===== src/rtl/fetch_unit.sv =====
// Instruction fetch stage: PC register, IF/ID pipeline register and IDLE/RUN/HALTED control.
// Program memory is read combinationally from pm_addr in the same cycle.
module fetch_unit #(
    parameter int                 PC_W      = 4,
    parameter int                 INSTR_W   = 9,
    parameter logic [INSTR_W-1:0] NOP_CODE  = 9'b000000000,
    parameter logic [INSTR_W-1:0] HALT_CODE = 9'b111111111
) (
    input  logic               clk,
    input  logic               rst_n,
    input  logic               start,
    input  logic               stall,
    input  logic               redirect,
    input  logic [PC_W-1:0]    redirect_pc,
    output logic [PC_W-1:0]    pm_addr,
    input  logic [INSTR_W-1:0] pm_instr,
    output logic [INSTR_W-1:0] if_instr,
    output logic [PC_W-1:0]    if_pc,
    output logic               if_valid,
    output logic               running,
    output logic               halted,
    output logic [7:0]         fetch_cnt
);

    typedef enum logic [1:0] {
        ST_IDLE   = 2'd0,
        ST_RUN    = 2'd1,
        ST_HALTED = 2'd2
    } state_t;

    state_t             state, state_nx;
    logic [PC_W-1:0]    pc_p0, pc_nx;
    logic [INSTR_W-1:0] instr_p1, instr_nx;
    logic [PC_W-1:0]    ipc_p1, ipc_nx;
    logic               vld_p1, vld_nx;
    logic [7:0]         cnt, cnt_nx;
    logic               running_r, halted_r;

    function automatic logic [7:0] sat_inc(input logic [7:0] v);
        return (v == 8'hFF) ? v : v + 8'd1;
    endfunction

    // Next-state and next-register decode; priority in RUN is redirect, stall, halt, fetch
    always_comb begin
        state_nx = state;
        pc_nx    = pc_p0;
        instr_nx = instr_p1;
        ipc_nx   = ipc_p1;
        vld_nx   = vld_p1;
        cnt_nx   = cnt;
        case (state)
            ST_IDLE: begin
                pc_nx    = '0;
                instr_nx = NOP_CODE;
                ipc_nx   = '0;
                vld_nx   = 1'b0;
                if (start) begin
                    state_nx = ST_RUN;
                end
            end
            ST_RUN: begin
                if (redirect) begin
                    pc_nx    = redirect_pc;
                    instr_nx = NOP_CODE;
                    ipc_nx   = '0;
                    vld_nx   = 1'b0;
                end else if (stall) begin
                    pc_nx = pc_p0;
                end else if (pm_instr == HALT_CODE) begin
                    instr_nx = HALT_CODE;
                    ipc_nx   = pc_p0;
                    vld_nx   = 1'b1;
                    cnt_nx   = sat_inc(cnt);
                    state_nx = ST_HALTED;
                end else begin
                    instr_nx = pm_instr;
                    ipc_nx   = pc_p0;
                    vld_nx   = 1'b1;
                    pc_nx    = pc_p0 + PC_W'(1);
                    cnt_nx   = sat_inc(cnt);
                end
            end
            ST_HALTED: begin
                instr_nx = NOP_CODE;
                ipc_nx   = '0;
                vld_nx   = 1'b0;
                if (start) begin
                    pc_nx    = '0;
                    cnt_nx   = '0;
                    state_nx = ST_RUN;
                end
            end
            default: begin
                state_nx = ST_IDLE;
                pc_nx    = '0;
                instr_nx = NOP_CODE;
                ipc_nx   = '0;
                vld_nx   = 1'b0;
            end
        endcase
    end

    // p0 -> p1: PC and IF/ID register; running/halted lag the state register by one edge
    always_ff @(posedge clk or negedge rst_n) begin
        if (!rst_n) begin
            state     <= ST_IDLE;
            pc_p0     <= '0;
            instr_p1  <= NOP_CODE;
            ipc_p1    <= '0;
            vld_p1    <= 1'b0;
            cnt       <= '0;
            running_r <= 1'b0;
            halted_r  <= 1'b0;
        end else begin
            state     <= state_nx;
            pc_p0     <= pc_nx;
            instr_p1  <= instr_nx;
            ipc_p1    <= ipc_nx;
            vld_p1    <= vld_nx;
            cnt       <= cnt_nx;
            running_r <= (state == ST_RUN);
            halted_r  <= (state == ST_HALTED);
        end
    end

    assign pm_addr   = pc_p0;
    assign if_instr  = instr_p1;
    assign if_pc     = ipc_p1;
    assign if_valid  = vld_p1;
    assign running   = running_r;
    assign halted    = halted_r;
    assign fetch_cnt = cnt;

endmodule


===== config.mk =====
export PLATFORM = ihp-sg13g2
export DESIGN_NAME = fetch_unit
export DESIGN_NICKNAME = d
export VERILOG_FILES = /design/src/rtl/fetch_unit.sv
export SDC_FILE = /design/constraint.sdc
export NUM_CORES = 1
export LEC_CHECK = 0
export BUFFER_PORTS_ARGS = -buffer_cell sg13g2_buf_2
export CAP_MARGIN = 5
export CORE_MARGIN = 22
export CORE_UTILIZATION = 52
export DETAILED_ROUTE_END_ITERATION = 8
export GPL_TIMING_DRIVEN = 0
export HOLD_SLACK_MARGIN = 0.08
export PLACE_DENSITY_LB_ADDON = 0.1
export SYNTH_ARGS = -nofsm -noshare
export SYNTH_HDL_FRONTEND = slang
export SYNTH_SLANG_ARGS = --single-unit
export TNS_END_PERCENT = 20

===== constraint.sdc =====
create_clock -name clk -period 1.3 [get_ports clk]
set_clock_uncertainty 0.1 [all_clocks]
set_input_delay 0.13 -clock clk [delete_from_list [all_inputs] [get_ports clk]]
set_output_delay 0.13 -clock clk [all_outputs]
set_load 0.01 [all_outputs]

==> out/results.ini, run 1 <==
[pwr]
ir_drop_uv = 4107
p_per_area_nw_per_um2 = 668.8
power.leakage_nw = 105.0

[routing]
initialDrtViolationCount = 123
via_per_inst = 6.069
drc = 0
drt-wirelength-per-cell_um = 24.91
dr_total_vias = 1493
wirelength_um = 6129
ant_nets = 0
first_pass_iters = 4

[clock_tree]
htreeDepth = 3
cts_tree = built
cts_root_buffer = buf_4
clk_latency_ps = 220
clkTransAtPathRegs_ps = 40
cts_buffers = 9
clock_path_buffers = 2
cts_sinks = 30

[logic_synthesis]
ys_seq_area_share_pct = 54.73
synth_nets = 179
synth.most_common_cell = dfrbpq_1
synth_area_um2 = 2685
ys_ff_latch = 30
synth_warnings = 1
avgSynthCellArea_um2 = 16.68
synth.top_cells.by_count = dfrbpq_1, a21oi_1, nor2_1
synth_top_flop_cell = dfrbpq_1
ys_types = 28
synth_top_area_cell = dfrbpq_1
synth_top_area_share_pct = 54.73
synthCells = 161
synthTopCellsByArea = dfrbpq_1, a21oi_1, nor2b_1

[worst_setup_path]
crit_family = buffers and inverters
required_ps = 1310
endpoint_kind = flip-flop
critPathLaunchType = input pin
startpoint = pm_instr[1]
crit_fanout = 4
critPathKind = in -> reg
max_stage_delay_ps = 340
cpMostUsedCell = buf_2
regToRegStartpoint = fetch_cnt[2]$_DFFE_PN0P_
critPathBufInv = 3
cpMaxStageDelayCell = dlygate4sd3_1
cp.arrival_ps = 1280
crit_chain = dlygate4sd3_1, buf_2, and2_1, nand4_1, o21ai_1, buf_2, nor4_1, or3_1

[timing]
period_share_pct = 97.74
fin_tns_setup_ps = 0
clock.fmax_mhz = 787.0
slew_headroom_pct = 90.16
setup_viol = 0
holdWs_ps = 104.6
worst_pin_slew_ps = 246.7
slew_violations = 0
drv_fanout = 0
finalHoldViolCount = 0
min_period_ps = 1271

[floorplanning]
initial_core_util_pct = 55.18
die_h_um = 115.9
design.core.area_um2 = 4866
tap_cells = 0
num_io_pins = 46
rows = 18
die-area_um2 = 13420
fp.dieW_um = 115.9

[grt]
grt_max_degree = 9
grt_use_total_pct = 6.500
grt_pass1_vias = 1484
grt_pass1_wl_um = 9612
antenna_found_initial = 0
grt_overflow = 0

[worst_hold_path]
min-delay-start = stall
hp-class = in -> reg

[place]
dp_hpwl_um = 4576
gp_congestion = 0.5693
io_buffers = 44

[run]
cap_violations = 0

[status]
outcome = completed

[cells_and_area]
antennaDiodeCount = 0
drive_gt1_share_pct = 27.24
layout.nets = 264
area_growth_pct = 33.58

## worst register-to-register path: stages, from the launching register on
cell,delay [ps]
dfrbpq_2,210
nand4_1,180
nor4_2,270
nand3_1,150
buf_1,110
o21ai_1,100
## layout by cell type (no fill, tap or decap), drive strengths merged, types with 2 or more instances in the layout
| cell | instances |
|---|---|
| nor2b | 15 |
| nor3 | 2 |
| dlygate4sd3 | 14 |
| o21ai | 14 |
| nor4 | 3 |
| nand3 | 11 |
| a21oi | 20 |
| a22oi | 2 |
| and2 | 5 |
| inv | 8 |
| buf | 74 |
| nand2 | 10 |
| or2 | 3 |
| nand4 | 5 |
| nor2 | 17 |
| dfrbpq | 30 |
| mux2 | 3 |
| nand2b | 4 |
| a21o | 2 |
## logic make-up after synthesis
group                  count (synthesis)  share of synthesized area, %
buffers and inverters                 11                         2.905
AO/OA/AOI/OAI                         39                         13.78
AND/OR/NAND/NOR                       78                         26.55
flip-flops                            30                         54.73
multiplexers                           3                         2.027
## power by group
part | internal (mW) | switching [mW]
clock | 0.257 | 0.217
sequential | 1.43 | 0.0972
combinational | 0.206 | 0.196
total | 1.89 | 0.510
## flip-flops by register name, summed over array words and instances (netlist names)
name       cells
state          2
fetch_cnt      8
if_instr       9
halted         1
running        1
if_valid       1
pm_addr        4
if_pc          4
## area by class of cell
class | instances | area (µm²)
fillers | 223 | 1279
repair buffers | 74 | 749.3
inverters | 6 | 34.47
clock buffers | 9 | 130.6
plain buffers | 5 | 43.55
flip-flops and latches | 30 | 1477
clock inverters | 2 | 10.89
multi-input cells | 120 | 1141
## through the flow
stage               instances  power, mW  instance area (µm²)  worst slack (ps)  util (%)
global placement          205      1.872                 3084             106.9     63.39
CTS                       242      2.400                 3547             20.13     72.89
floorplan                 161      1.697                 2685             185.6         -
global route              246      2.500                 3587            -25.77     73.71
finish                    246      2.399                 3587             29.34     73.71
detailed placement        216      1.902                 3164            -60.50     65.03
## repair_timing
item,CTS,global route
hold buffers,14,0
setup buffers,1,4
hold endpoints to repair,15,0
pin swaps,1,5
gates resized for setup,2,5
setup endpoints to repair,9,12
## routing by layer
metal   GRT usage [%]  wire (µm)  up-vias
Metal1              -          -      756
Metal3          9.692       2631       55
Metal4              0        239        2
Metal2          17.28       3250      680
Metal5              0          7        -
## final timing paths
| path | to | slack (ps) | cells after the start |
|---|---|---|---|
| max | pm_addr[2]$_DFFE_PN0P_ | 30 | 8 |
| min reg2reg | fetch_cnt[1]$_DFFE_PN0P_ | 200 | 1 |
| min in group asynchronous | fetch_cnt[2]$_DFFE_PN0P_ | 290 | 3 |
| min | fetch_cnt[1]$_DFFE_PN0P_ | 100 | 4 |
| max in group asynchronous | pm_addr[0]$_DFFE_PN0P_ | 710 | 3 |
| max reg2reg | fetch_cnt[7]$_DFFE_PN0P_ | 50 | 5 |
Note: power is estimated with default switching activity, not from simulation.
==> inputs of run 2 (changes only) <==
==> constraint.sdc (replaced) <==
create_clock -name clk -period 1.33 [get_ports clk]
set_clock_uncertainty 0.1 [all_clocks]
set_input_delay 0.133 -clock clk [delete_from_list [all_inputs] [get_ports clk]]
set_output_delay 0.133 -clock clk [all_outputs]
set_load 0.01 [all_outputs]
==> run 2 against run 1 <==
Wire length up 1.2%. First-iteration DRC count down 7.3%. Sequential share of layout area up 0.32 points. Critical path type unchanged. Highest routed layer unchanged.
==> out/results.ini, run 2 (same netlist as run 1, synthesis figures left out) <==
[status]
outcome = completed  ; unchanged

[timing]
min_period_ps = 1293
finalHoldViolCount = 0  ; unchanged
slew_violations = 0  ; unchanged
drv_fanout = 0  ; unchanged
final.setup.worst_slack_ps = 36.76  ; was 29.34 ps
worst_pin_slew_ps = 246.2  ; was 246.7 ps
holdWs_ps = 89.85  ; was 104.6 ps
rsz0062_at_grt = yes
slew_headroom_pct = 90.18  ; was 90.16%
clock.fmax_mhz = 773.2
setup_viol = 0  ; unchanged
period_share_pct = 97.24
fin_tns_setup_ps = 0  ; unchanged

[routing]
initialDrtViolationCount = 114  ; was 123
drc = 0  ; unchanged
first_pass_iters = 4  ; unchanged
dr_total_vias = 1461  ; was 1493
metal4WireLength_um = 218  ; was 239 µm
routed-wl-metal3_um = 2611  ; was 2631 µm
drt-metal2-wl_um = 3368  ; was 3250 µm
drt-wirelength-per-cell_um = 25.62  ; was 24.91 µm
via_per_inst = 6.037  ; was 6.069
ant_nets = 0  ; unchanged
wirelength_um = 6200  ; was 6129 µm

[clock_tree]
clock_path_buffers = 2  ; unchanged
cts_tree = built  ; unchanged
cts_root_buffer = buf_4  ; unchanged
htreeDepth = 3  ; unchanged
clk_latency_ps = 220  ; about the same
cts_buffers = 9  ; unchanged
cts_sinks = 30  ; unchanged
clkTransAtPathRegs_ps = 30  ; was 40 ps

[grt]
antenna_found_initial = 0  ; unchanged
grt_use_total_pct = 6.605  ; was 6.500%
grt_pass1_wl_um = 9784  ; was 9612 µm
grt_max_degree = 9  ; unchanged
grt_pass1_vias = 1504  ; was 1484
grt_overflow = 0  ; unchanged

[worst_setup_path]
cp.arrival_ps = 1300  ; was 1280 ps
r2r-end = fetch_cnt[6]$_DFFE_PN0P_  ; was fetch_cnt[7]$_DFFE_PN0P_
endpoint_kind = flip-flop  ; unchanged
reg2reg_setup_slack_ps = 60  ; was 50 ps
critPathKind = in -> reg  ; unchanged
worstRegToRegCells = 5  ; unchanged
critPathLaunchType = input pin  ; unchanged
required_ps = 1330  ; was 1310 ps
crit_fanout = 3  ; was 4
regToRegStartpoint = fetch_cnt[0]$_DFFE_PN0P_  ; was fetch_cnt[2]$_DFFE_PN0P_

[pwr]
p_per_area_nw_per_um2 = 659.0  ; was 668.8 nW/µm²
finalPower_mw = 2.334  ; was 2.399 mW
ir_drop_uv = 5470  ; was 4107 µV
power.leakage_nw = 106.0  ; was 105.0 nW

[worst_hold_path]
min_to = pm_addr[1]$_DFFE_PN0P_  ; was fetch_cnt[1]$_DFFE_PN0P_
holdPathStages = 4  ; unchanged
min-delay-start = redirect_pc[1]  ; was stall
hp-class = in -> reg  ; unchanged

[cells_and_area]
final_cell_mix = buf_2, dfrbpq_1, a21oi_1, nor2_1, nor2b_1  ; was buf_2, dfrbpq_1, a21oi_1, buf_1, nor2_1
antennaDiodeCount = 0  ; unchanged
layout_commonest_cell = buf_2  ; unchanged
stdcell_area_um2 = 3542  ; was 3587 µm²
largest_register_ffs = 9  ; unchanged
drive_gt1_share_pct = 26.03  ; was 27.24%
layout.nets = 260  ; was 264
multi_input_area_um2 = 1141  ; unchanged
n_fill_cell = 231  ; was 223
seq_area_um2 = 1470  ; was 1477 µm²
area_growth_pct = 31.89  ; was 33.58%

[floorplanning]
rows = 18  ; unchanged
tap_cells = 0  ; unchanged
initial_core_util_pct = 55.18  ; unchanged
die_h_um = 115.9  ; unchanged
num_io_pins = 46  ; unchanged
design.core.area_um2 = 4866  ; unchanged
die-area_um2 = 13420  ; unchanged
fp.dieW_um = 115.9  ; unchanged

[place]
place_ws_ps = -30.50  ; was -60.50 ps
dp_hpwl_um = 4576  ; unchanged
gp_congestion = 0.5693  ; unchanged
dpl_cell_area_um2 = 3164  ; unchanged
io_buffers = 44  ; unchanged

[run]
cap_violations = 0  ; unchanged

==> run 2: final cells by class <==
| cell class | count | area share [%] |
|---|---|---|
| Multi-Input combinational cell | 120 | 32.22 |
| Sequential cell | 30 | 41.50 |
| Inverter | 6 | 0.9734 |
| Clock inverter | 2 | 0.3074 |
| Buffer | 5 | 1.230 |
| Timing Repair Buffer | 70 | 20.08 |
| Clock buffer | 9 | 3.689 |
==> run 2: critical path: stages <==
cell and delay, ps:
dlygate4sd3_1 360, buf_2 80, nor2b_1 80, and4_1 110
a221oi_1 220, mux2_1 210, or2_1 100
==> run 2: through the flow <==
step           util, %  std cells
6_report         72.78        242
5_1_grt          72.78        242
4_1_cts          72.37        240
3_5_place_dp     65.03        216
3_3_place_gp     63.39        205
2_1_floorplan        -        161
==> run 2: repair_timing <==
item	4_1_cts	5_1_grt
pin swaps	0	3
endpoints found under the hold margin	14	0
gates cloned	0	0
endpoints found under the setup margin	8	12
gates resized for setup	1	2
setup buffers	0	2
hold buffers	13	0
==> run 2: per-layer routing <==
| layer | vias up | GRT usage [%] | share of wire, % |
|---|---|---|---|
| Metal5 | - | 0 | 0.016 |
| Metal4 | 2 | 0.3135 | 3.5 |
| Metal3 | 51 | 9.796 | 42 |
| Metal2 | 661 | 17.31 | 54 |
| Metal1 | 747 | - | - |
==> run 2: power breakdown <==
| group | internal [mW] | total (mW) | switching, mW |
|---|---|---|---|
| Combinational | 0.198 | 0.389 | 0.191 |
| Sequential | 1.39 | 1.48 | 0.0947 |
| Clock | 0.251 | 0.465 | 0.213 |
==> run 2: worst max-delay path by stage <==
stage	slack [ps]	start	to	cells after the start
finish	40	pm_instr[7]	pm_addr[1]$_DFFE_PN0P_	7
global route	-30	fetch_cnt[0]$_DFFE_PN0P_	fetch_cnt[6]$_DFFE_PN0P_	5
CTS	10	state[1]$_DFFE_PN0P_	pm_addr[1]$_DFFE_PN0P_	6
detailed placement	-30	state[1]$_DFFE_PN0P_	if_instr[8]$_DFFE_PN0P_	7
global placement	140	pm_instr[2]	pm_addr[2]$_DFFE_PN0P_	6
floorplan	220	fetch_cnt[0]$_DFFE_PN0P_	fetch_cnt[6]$_DFFE_PN0P_	5
==> inputs of run 3 (changes only) <==
--- a/config.mk
+++ b/config.mk
@@ -11,7 +11,7 @@
 export CORE_UTILIZATION = 52
 export DETAILED_ROUTE_END_ITERATION = 8
 export GPL_TIMING_DRIVEN = 0
-export HOLD_SLACK_MARGIN = 0.08
+export HOLD_SLACK_MARGIN = 0.12
 export PLACE_DENSITY_LB_ADDON = 0.1
 export SYNTH_ARGS = -nofsm -noshare
 export SYNTH_HDL_FRONTEND = slang
==> run 3 against run 2 <==
Power grew 0.46%. Largest power group unchanged. Sequential power is essentially flat. Sequential cell count is the same. Setup slack lost 36 ps. Hold slack gained 59 ps. Non-clock buffer count grew 3. Clock power is essentially flat. Combinational power grew 2%. Critical endpoint is now pm_addr[2]$_DFFE_PN0P_. Count of clock-buffer cells in the layout is the same. Register-to-register slack lost 30 ps.
==> out/results.ini, run 3 (same netlist as run 1, synthesis figures left out) <==
[floorplanning]
rows = 18  ; unchanged
die_h_um = 115.9  ; unchanged
die-area_um2 = 13420  ; unchanged
initial_core_util_pct = 55.18  ; unchanged
num_io_pins = 46  ; unchanged
tap_cells = 0  ; unchanged
design.core.area_um2 = 4866  ; unchanged
fp.dieW_um = 115.9  ; unchanged

[routing]
first_pass_iters = 4  ; unchanged
dr_total_vias = 1481  ; was 1461
drt-wirelength-per-cell_um = 25.84  ; was 25.62 µm
initialDrtViolationCount = 97  ; was 114
ant_nets = 0  ; unchanged
drc = 0  ; unchanged
wirelength_um = 6330  ; was 6200 µm
via_per_inst = 6.045  ; was 6.037

[timing]
min_period_ps = 1330  ; was 1293 ps
period_share_pct = 99.97  ; was 97.24%
drv_fanout = 0  ; unchanged
clock.fmax_mhz = 752.1  ; was 773.2 MHz
setup_viol = 0  ; unchanged
rsz0062_at_grt = yes  ; unchanged
holdWs_ps = 148.8  ; was 89.85 ps
slew_headroom_pct = 89.56  ; was 90.18%
finalHoldViolCount = 0  ; unchanged
worst_pin_slew_ps = 261.8  ; was 246.2 ps
slew_violations = 0  ; unchanged

[cells_and_area]
area_growth_pct = 33.72  ; was 31.89%
antennaDiodeCount = 0  ; unchanged
final_cell_mix = buf_2, dfrbpq_1, a21oi_1, nor2_1, dlygate4sd3_1  ; was buf_2, dfrbpq_1, a21oi_1, nor2_1, nor2b_1
n_fill_cell = 226  ; was 231
layout.nets = 263  ; was 260
largest_register_ffs = 9  ; unchanged
utilization_pct = 73.79  ; was 72.78%
layout_commonest_cell = buf_2  ; unchanged
drive_gt1_share_pct = 25.71  ; was 26.03%

[worst_setup_path]
required_ps = 1340  ; was 1330 ps
cp.arrival_ps = 1340  ; was 1300 ps
crit_family = buffers and inverters  ; unchanged
critPathBufInv = 3  ; was 2
regToRegStartpoint = fetch_cnt[0]$_DFFE_PN0P_  ; unchanged
crit_chain = dlygate4sd3_1, buf_2, nor2b_1, nand4_1, o21ai_1, buf_2, nor4_1, or3_1  ; was dlygate4sd3_1, buf_2, nor2b_1, and4_1, a221oi_1, mux2_1, or2_1
worstRegToRegCells = 5  ; unchanged
r2r-end = fetch_cnt[6]$_DFFE_PN0P_  ; unchanged
crit_fanout = 4  ; was 3
critPathLaunchType = input pin  ; unchanged
endpoint_kind = flip-flop  ; unchanged
reg2reg_setup_slack_ps = 30  ; was 60 ps
max_stage_delay_ps = 350  ; was 360 ps
critPathKind = in -> reg  ; unchanged
cpMaxStageDelayCell = dlygate4sd3_1  ; unchanged
cpMostUsedCell = buf_2

[grt]
grt_pass1_wl_um = 9943  ; was 9784 µm
grt_pass1_vias = 1523  ; was 1504
antenna_found_initial = 0  ; unchanged
grt_max_degree = 9  ; unchanged
grt_overflow = 0  ; unchanged
grt_use_total_pct = 6.710  ; was 6.605%

[place]
io_buffers = 44  ; unchanged
gp_congestion = 0.5693  ; unchanged
dp_hpwl_um = 4576  ; unchanged

[clock_tree]
clkTransAtPathRegs_ps = 40  ; was 30 ps
cts_sinks = 30  ; unchanged
clk_latency_ps = 220  ; about the same
cts_buffers = 9  ; unchanged
clock_path_buffers = 2  ; unchanged
htreeDepth = 3  ; unchanged
cts_tree = built  ; unchanged
cts_root_buffer = buf_4  ; unchanged

[status]
outcome = completed  ; unchanged

[worst_hold_path]
min-delay-start = stall  ; was redirect_pc[1]
min_to = if_instr[4]$_DFFE_PN0P_  ; was pm_addr[1]$_DFFE_PN0P_
hp-class = in -> reg  ; unchanged
holdPathStages = 5  ; was 4

[pwr]
power.leakage_nw = 104.0  ; was 106.0 nW
p_per_area_nw_per_um2 = 653.0  ; was 659.0 nW/µm²
ir_drop_uv = 5476  ; was 5470 µV

[run]
cap_violations = 0  ; unchanged

run 3: what timing repair did:
| action | CTS | global route |
|---|---|---|
| setup endpoints to repair | 8 | 13 |
| hold buffers | 16 | 0 |
| resized for setup | 1 | 2 |
| setup buffers | 0 | 2 |
| pin swaps | 0 | 2 |
| endpoints found under the hold margin | 21 | 0 |
run 3: per-stage QoR:
stage	cells	instance area, µm²	power (mW)	setup TNS, ps	setup slack, ps
floorplan	161	2685	1.659	0	215.6
global placement	205	3084	1.829	0	135.5
detailed placement	216	3164	1.859	-159.6	-30.50
CTS	243	3571	2.348	0	14.37
global route	245	3591	2.438	-83.33	-58.02
finish	245	3591	2.345	0	0.3672
run 3: report_power, final:
group / switching, mW / internal, mW / total, mW
Clock: 0.216 / 0.251 / 0.468
Combinational: 0.192 / 0.203 / 0.395
Sequential: 0.0966 / 1.39 / 1.48
run 3: worst max path at each step:
| stage | startpoint | endpoint | depth (start not counted) |
|---|---|---|---|
| 2_1_floorplan | fetch_cnt[0]$_DFFE_PN0P_ | fetch_cnt[6]$_DFFE_PN0P_ | 5 |
| 3_3_place_gp | pm_instr[2] | pm_addr[2]$_DFFE_PN0P_ | 6 |
| 3_5_place_dp | state[1]$_DFFE_PN0P_ | if_instr[8]$_DFFE_PN0P_ | 7 |
| 4_1_cts | state[1]$_DFFE_PN0P_ | pm_addr[1]$_DFFE_PN0P_ | 6 |
| 5_1_grt | fetch_cnt[0]$_DFFE_PN0P_ | fetch_cnt[6]$_DFFE_PN0P_ | 5 |
| 6_report | pm_instr[7] | pm_addr[2]$_DFFE_PN0P_ | 8 |
run 3: final cells by class:
cell class              count  area [µm²]  area share [%]
multi-input cells         120        1141           31.78
flip-flops and latches     30        1470           40.93
repair buffers             73       760.2           21.17
plain buffers               5       43.55           1.213
inverters                   6       34.47          0.9601
clock buffers               9       130.6           3.638
clock inverters             2       10.89          0.3032
run 3: layer usage:
| layer | track usage (%) | wire, µm |
|---|---|---|
| Metal2 | 17.76 | 3433 |
| Metal3 | 9.822 | 2682 |
| Metal4 | 0.3135 | 214 |
| Metal5 | 0 | 0 |
run 3: worst min-delay path: stages:
cell	delay, ps
buf_2	60
buf_1	110
nor2b_1	50
a21oi_1	50
nor2_1	30
